### src/rtl/irq_pending_arbiter.sv
// Sticky 8-line interrupt capture with masked highest-index-wins selection into a registered valid/ready output.
// Pending is set one edge after a request, granted the following edge; irq_id holds until irq_ready, back-to-back on accept.
module irq_pending_arbiter #(
  parameter bit EDGE_MODE = 1'b1
) (
  input  logic       clk,
  input  logic       rst_n,
  input  logic [7:0] req_in,
  input  logic [7:0] mask,
  input  logic       irq_ready,
  input  logic       clear_missed,
  output logic       irq_valid,
  output logic [2:0] irq_id,
  output logic [7:0] pending,
  output logic [7:0] missed
);

  typedef enum logic {
    EMPTY = 1'b0,
    HELD  = 1'b1
  } state_t;

  state_t     state_q, state_d;
  logic [7:0] req_q;
  logic [7:0] pending_q, pending_d;
  logic [7:0] missed_q, missed_d;
  logic [2:0] id_q, id_d;

  logic [7:0] hit;
  logic [7:0] cand;
  logic [7:0] held;
  logic [7:0] load_vec;
  logic [7:0] miss_ev;
  logic [2:0] win_idx;
  logic       load;

  // Selection looks only at registered pending, so a request arriving this
  // cycle can never pre-empt the grant being loaded on this edge.
  always_comb begin
    hit     = EDGE_MODE ? (req_in & ~req_q) : req_in;
    cand    = pending_q & ~mask;
    win_idx = 3'd0;
    for (int i = 0; i < 8; i++) begin
      if (cand[i]) win_idx = 3'(i);
    end
    held = (state_q == HELD) ? (8'd1 << id_q) : 8'd0;
  end

  always_comb begin
    state_d = state_q;
    id_d    = id_q;
    load    = 1'b0;
    case (state_q)
      EMPTY: begin
        if (|cand) begin
          load    = 1'b1;
          id_d    = win_idx;
          state_d = HELD;
        end
      end
      HELD: begin
        if (irq_ready) begin
          if (|cand) begin
            load = 1'b1;
            id_d = win_idx;
          end else begin
            state_d = EMPTY;
          end
        end
      end
      default: state_d = EMPTY;
    endcase
  end

  // A bit leaving pending for irq_id on the same edge as a new hit is not a
  // collision: the hit simply re-pends it.
  always_comb begin
    load_vec  = load ? (8'd1 << win_idx) : 8'd0;
    miss_ev   = EDGE_MODE ? (hit & ((pending_q & ~load_vec) | held)) : (hit & held);
    pending_d = (pending_q & ~load_vec) | hit;
    missed_d  = (clear_missed ? 8'd0 : missed_q) | miss_ev;
  end

  always_ff @(posedge clk or negedge rst_n) begin
    if (!rst_n) begin
      state_q   <= EMPTY;
      id_q      <= 3'd0;
      req_q     <= 8'h00;
      pending_q <= 8'h00;
      missed_q  <= 8'h00;
    end else begin
      state_q   <= state_d;
      id_q      <= id_d;
      req_q     <= req_in;
      pending_q <= pending_d;
      missed_q  <= missed_d;
    end
  end

  assign irq_valid = (state_q == HELD);
  assign irq_id    = id_q;
  assign pending   = pending_q;
  assign missed    = missed_q;

endmodule

### config.mk
export PLATFORM = ihp-sg13g2
export DESIGN_NAME = irq_pending_arbiter
export DESIGN_NICKNAME = d
export VERILOG_FILES = /design/src/rtl/irq_pending_arbiter.sv
export SDC_FILE = /design/constraint.sdc
export NUM_CORES = 1
export LEC_CHECK = 0
export BUFFER_PORTS_ARGS = -buffer_cell sg13g2_buf_2
export CAP_MARGIN = 40
export CORE_AREA = 24 24 93 96
export CTS_CLUSTER_SIZE = 7
export DETAILED_ROUTE_END_ITERATION = 10
export DIE_AREA = 0 0 117 120
export PLACE_DENSITY = 0.79
export SYNTH_ARGS = -nofsm -noshare
export SYNTH_HDL_FRONTEND = slang
export SYNTH_SLANG_ARGS = --single-unit
### constraint.sdc
create_clock -name clk -period 1.3 [get_ports clk]
set_clock_uncertainty 0.1 [all_clocks]
set_input_delay 0.13 -clock clk [delete_from_list [all_inputs] [get_ports clk]]
set_output_delay 0.13 -clock clk [all_outputs]
set_load 0.05 [all_outputs]
==> results.txt, run 1 <==
proportion of synthesized area in mux cells = 1.535%
row count = 18
Peak VDD IR = 7552 uV
via count = 1167
Synth Instances = 133
Slew Viols, Final = 0
initial antenna violation count = 0
Final Instance Area = 2923 um2
Clock Latency Late Sink = 0.20 ns
post-route ant nets = 0
final core utilization = 62.59%
worst path arrival time = 1.18 ns
Pint = 1484 uW
RSZ-0062 raised after global routing = false
area of the die = 14040 um2
post-synth net total = 153
Avg Cell Area, Syn = 17.78 um2
CTS tree = done
CTS Buffer Depth = 2
buffers added on ports = 39
Flop pwr share = 64.3%
Pleak = 0.1256 uW
Tightest Pin Transition = 0.2381 ns
# IOs = 40
warnings from Yosys = 1
crit path kind = register to register
outcome = complete, no violations
largest net degree at the start of global routing = 9
clock sinks = 28
Die Wd = 117 um
total CTS buffers = 5
Combinational Power Share = 23.9%
f_max = 0.8425 GHz
Final setup viols = 0
largest delay contributor family on the critical path = simple AND/OR/NAND/NOR gates
initial DRC count = 86
Compound-Gate Fraction of Synth Area = 13.89%
mean number of vias per cell = 6.175
GRT overflow = 0
routability cong. = 0.5264
Worst Hold Class = input pin to asynchronous set/reset pin
Pwr Density = 687.3 nW/um2
share of Yosys cell area claimed by the top area cell type = 58.02%
Area contributors post-synth = dfrbpq_1, o21ai_1, nand2_1
NetSw = 524.6 uW
Final nets = 211
crit path time final = 1.187 ns
WL/cell = 27.20 um
Crit path largest cell delay = 0.21 ns
clock power share = 11.9%
Crit Path Max Fanout = 4
drt drc = 0
first-pass GRT wire length = 7970 um
Fin Setup TNS = 0 ns
clock slew at reported path FFs = 0.07 ns
mapped cell area = 2364 um2
Synth area leader = dfrbpq_1
largest family of logic cells by synthesized area = simple AND/OR/NAND/NOR gates
Placed Area = 2747 um2
CTS root buf = buf_2
post-synthesis cell type count = 24
cell mode on critical path = nor2b_2
Slew HR = 90.51%
XOR/XNOR Fraction of Synth Area = 0%
MaxCap Viol Count = 0
Routed WL = 5141 um
final hold viol count = 0
GRT Overall Usage = 5.253%
Synth Register Bits = 28
Seq/Total Area, Yosys = 58.02%
critical path required time = 1.29 ns
final cycle utilization of the critical path = 91.31%
Cell Chain, Critical Path = nor2b_2 > nor4_2 > nor2b_2 > a21oi_2 > mux2_1
starting density of the core = 50.62%
htree depth = 2
max-fanout violation count = 0
layout overhead on the synthesized area = 23.64%
1st-pass router iterations = 4
antenna cells = 0
Tapcells = 0
proportion of layout cells with a drive suffix above 1 = 29.63%
post-synthesis simple-gate area fraction = 25.10%
nature of the critical path startpoint = register
critical path's slowest cell = dfrbpq_1
DP Wirelength = 4211 um
switching share of power = 26.11%
vias in the first global route = 1211
Bufs and invs on worst path = 0
Die Ht = 120 um
core area = 4670 um2
Critical Path Sink Type = register
-- area by class of cell --
| cell class | count | area, um2 |
|---|---|---|
| Sequential cell | 28 | 1372 |
| Fill cell | 249 | 1747 |
| Timing Repair Buffer | 52 | 520.7 |
| Clock buffer | 5 | 45.36 |
| Inverter | 5 | 27.22 |
| Multi-Input combinational cell | 99 | 958.0 |
-- power by group through the flow --
| stage | logic (uW) | clock network (uW) | registers, uW |
|---|---|---|---|
| CTS | 485 | 247 | 1290 |
| floorplan | 170 | 0 | 1450 |
| detailed placement | 468 | 0 | 1310 |
| global route | 519 | 277 | 1300 |
| finish | 480 | 238 | 1290 |
| global placement | 460 | 0 | 1310 |
-- per-layer routing --
layer / routed length [um] / vias to the layer above / global-route usage, %
Metal5: 0 / - / 0
Metal1: - / 593 / -
Metal2: 2636 / 532 / 13.75
Metal3: 2287 / 42 / 8.024
Metal4: 217 / 0 / 0
-- state kept, by name (all words and copies together), names as in the netlist --
signal	flops
irq_id	3
irq_valid	1
missed	8
pending	8
req_q	8
-- Yosys cell counts --
master / n
nor3_1: 5
nand2b_1: 12
or3_2: 1
inv_1: 5
nor2b_1: 3
nand2_1: 20
o21ai_1: 17
nor3_2: 1
a221oi_1: 1
nand3b_1: 1
a21oi_2: 1
nor4_1: 2
nand3_1: 2
buf_1: 1
nor2_1: 6
mux2_1: 2
nor4_2: 1
or2_1: 2
a22oi_1: 4
a21oi_1: 7
dfrbpq_1: 28
a21o_1: 3
nor2b_2: 7
nor2_2: 1
-- layout by cell type (no fill, tap or decap) --
master         instances
nor2b_2                7
inv_1                  5
nor4_2                 1
nand3b_1               1
dfrbpq_1              28
nor3_1                 5
a21oi_1                7
o21ai_1               17
a21oi_2                1
nor2_1                 6
nor3_2                 1
a22oi_1                4
buf_1                  5
nor4_1                 2
nand2b_1              12
a21o_1                 3
nor2b_1                3
or2_1                  2
nand2_1               20
nand3_1                2
mux2_1                 2
buf_2                 44
nor2_2                 1
a221oi_1               1
dlygate4sd3_1          8
or3_2                  1
-- timing repair --
| item | CTS | global route |
|---|---|---|
| hold endpoints to repair | 10 | 0 |
| hold buffers | 8 | 0 |
| resized for setup | 0 | 0 |
| setup buffers | 0 | 0 |
-- through the flow --
stage          setup WS, ns  power, uW  std cells  hold WS, ns
3_3_place_gp         0.1845       1767        176       0.1265
6_report             0.1130       2009        189      0.04014
4_1_cts              0.1090       2021        189      0.04083
2_1_floorplan       0.09432       1616        133      0.06223
5_1_grt             0.01913       2095        189      0.02743
3_5_place_dp         0.1296       1777        176       0.1275
-- cell families after synthesis --
kind of cell	count (synthesis)
buffers and inverters	6
muxes	2
and+or+nand+nor	64
DFF	28
AOI/OAI and AO/OA	33
-- final timing paths --
path	start	endpoint	slack, ns	cells after the start
max reg2reg	pending[7]$_DFF_PN0_	irq_id[0]$_DFFE_PN0P_	0.11	5
min in group clk	mask[7]	pending[7]$_DFF_PN0_	0.07	3
max in group asynchronous	rst_n	missed[5]$_DFF_PN0_	0.76	2
max	pending[7]$_DFF_PN0_	irq_id[0]$_DFFE_PN0P_	0.11	5
min reg2reg	missed[0]$_DFF_PN0_	missed[0]$_DFF_PN0_	0.20	2
min	rst_n	req_q[2]$_DFF_PN0_	0.04	1
(Power assumes the default switching activity.)
==> inputs of run 2 (changes only) <==
--- a/config.mk
+++ b/config.mk
@@ -9,7 +9,7 @@
 export CAP_MARGIN = 40
-export CORE_AREA = 24 24 93 96
+export CORE_AREA = 24 24 108 111
 export CTS_CLUSTER_SIZE = 7
 export DETAILED_ROUTE_END_ITERATION = 10
-export DIE_AREA = 0 0 117 120
-export PLACE_DENSITY = 0.79
+export DIE_AREA = 0 0 132 135
+export REMOVE_ABC_BUFFERS = 1
 export SYNTH_ARGS = -nofsm -noshare
==> constraint.sdc (replaced) <==
create_clock -name clk -period 1.3 [get_ports clk]
set_clock_uncertainty 0.1 [all_clocks]
set_input_delay 0.26 -clock clk [delete_from_list [all_inputs] [get_ports clk]]
set_output_delay 0.26 -clock clk [all_outputs]
set_load 0.05 [all_outputs]
==> results.txt, run 2 (synthesis gave the netlist of run 1 again) <==
GRT overflow = 0
f_max = 0.8576 GHz
Slew Viols, Final = 0
reg-to-reg endpoint = irq_id[1]$_DFFE_PN0P_
min-delay src = req_in[5]
# resized after CTS = 0
Cell Chain, Critical Path = nor2b_2 > nor4_2 > nor2b_2 > a21oi_2 > mux2_1
Critical Path Sink Type = register
GRT Overall Usage = 3.969%
R2R cell count = 5
Die Wd = 132 um
CTS Buffer Depth = 2
Fin Setup TNS = 0 ns
Crit path largest cell delay = 0.22 ns
WL/cell = 27.10 um
Final setup viols = 0
max-fanout violation count = 0
critical path's slowest cell = dfrbpq_1
Fill cells = 447
Crit Path Max Fanout = 5
Fin Hold WS = 0.05199 ns
Routed WL = 4959 um
final cycle utilization of the critical path = 89.70%
FF-to-FF setup slack = 0.13 ns
Pleak = 0.2721 uW
RSZ-0062 raised after global routing = false
htree depth = 2
worst path arrival time = 1.15 ns
crit path capture = irq_id[1]$_DFFE_PN0P_
post-route ant nets = 0
crit path kind = register to register
area of the die = 17820 um2
CTS root buf = buf_4
Final nets = 205
critical path required time = 1.28 ns
Post-Place Cells = 178
buffers added on ports = 39
vias in the first global route = 1221
DP Wirelength = 4083 um
area of the multi-input gates = 958.0 um2
Die Ht = 135 um
crit path time final = 1.166 ns
initial antenna violation count = 0
Post-CTS Setup Inserts = 0
routability cong. = 0.5054
first-pass GRT wire length = 7596 um
CTS tree = done
Placed Area = 2762 um2
total CTS buffers = 5
Tightest Pin Transition = 0.2355 ns
1st-pass router iterations = 4
mean number of vias per cell = 5.798
via count = 1061
layout overhead on the synthesized area = 19.88%
clock sinks = 28
pre-CTS WS = 0.02312 ns
Worst Setup Slack, final = 0.1339 ns
cell mode on critical path = nor2b_2
Pwr Density = 731.0 nW/um2
row count = 22
Clock Latency Late Sink = 0.20 ns
antenna cells = 0
Peak VDD IR = 6192 uV
# IOs = 40
core area = 6985 um2
drt drc = 0
non-filler cells in the finished layout = 183
final hold viol count = 0
commonest non-fill, non-tap cells in the layout = buf_2, dfrbpq_1, nand2_1, o21ai_1, nand2b_1
# hold bufs at CTS = 0
commonest non-fill, non-tap cell in the layout = buf_2
Final Instance Area = 2834 um2
MaxCap Viol Count = 0
outcome = complete, no violations
Worst Hold Class = input pin to register
register area = 1372 um2
worst r2r src = pending[6]$_DFF_PN0_
proportion of layout cells with a drive suffix above 1 = 30.60%
initial DRC count = 51
Slew HR = 90.61%
Tapcells = 0
clock slew at reported path FFs = 0.05 ns
worst setup path start = pending[6]$_DFF_PN0_
largest net degree at the start of global routing = 9
starting density of the core = 33.84%
nature of the critical path startpoint = register
==> run 2: changes by cell type in the layout (fill, tap and decap cells not counted), sizes merged <==
cell | before | now
dlygate4sd3 | 8 | 0
buf | 49 | 51
==> run 2: stage by stage <==
step,total power (uW),utilization [%]
2_1_floorplan,1615,-
6_report,2072,40.57
5_1_grt,2161,40.57
3_5_place_dp,1780,39.53
3_3_place_gp,1779,39.53
4_1_cts,2090,40.57
==> run 2: how the worst min path moves through the flow <==
stage                                     end  slack (ns)  depth (start not counted)
after floorplan            req_q[0]$_DFF_PN0_        0.19                          0
after global placement    missed[1]$_DFF_PN0_        0.18                          2
after detailed placement  missed[1]$_DFF_PN0_        0.18                          2
after CTS                  req_q[2]$_DFF_PN0_        0.05                          1
after global routing       req_q[2]$_DFF_PN0_        0.04                          1
final                      req_q[5]$_DFF_PN0_        0.05                          1
==> run 2: power by group <==
part / internal, uW / switching [uW]
Combinational: 157 / 306
Clock: 142 / 169
Sequential: 1250 / 50.8
Total: 1550 / 526
==> run 2: routing by layer <==
layer | global-route usage, % | up-vias | routed length, um
Metal4 | 0 | 0 | 26
Metal3 | 6.989 | 6 | 2492
Metal5 | 0 | - | 0
Metal2 | 9.134 | 474 | 2440
Metal1 | - | 581 | -
==> run 2: final cells by class <==
type | count | share of cell area (%)
multi-input cells | 99 | 33.80
clock buffers | 5 | 2.561
repair buffers | 46 | 14.28
flip-flops and latches | 28 | 48.40
inverters | 5 | 0.9603
==> run 2: critical path: cells and delay by family (launching register included) <==
family / cells / cell delay, ns
AOI/OAI and AO/OA: 1 / 0.11
DFF: 1 / 0.22
muxes: 1 / 0.15
and+or+nand+nor: 3 / 0.48
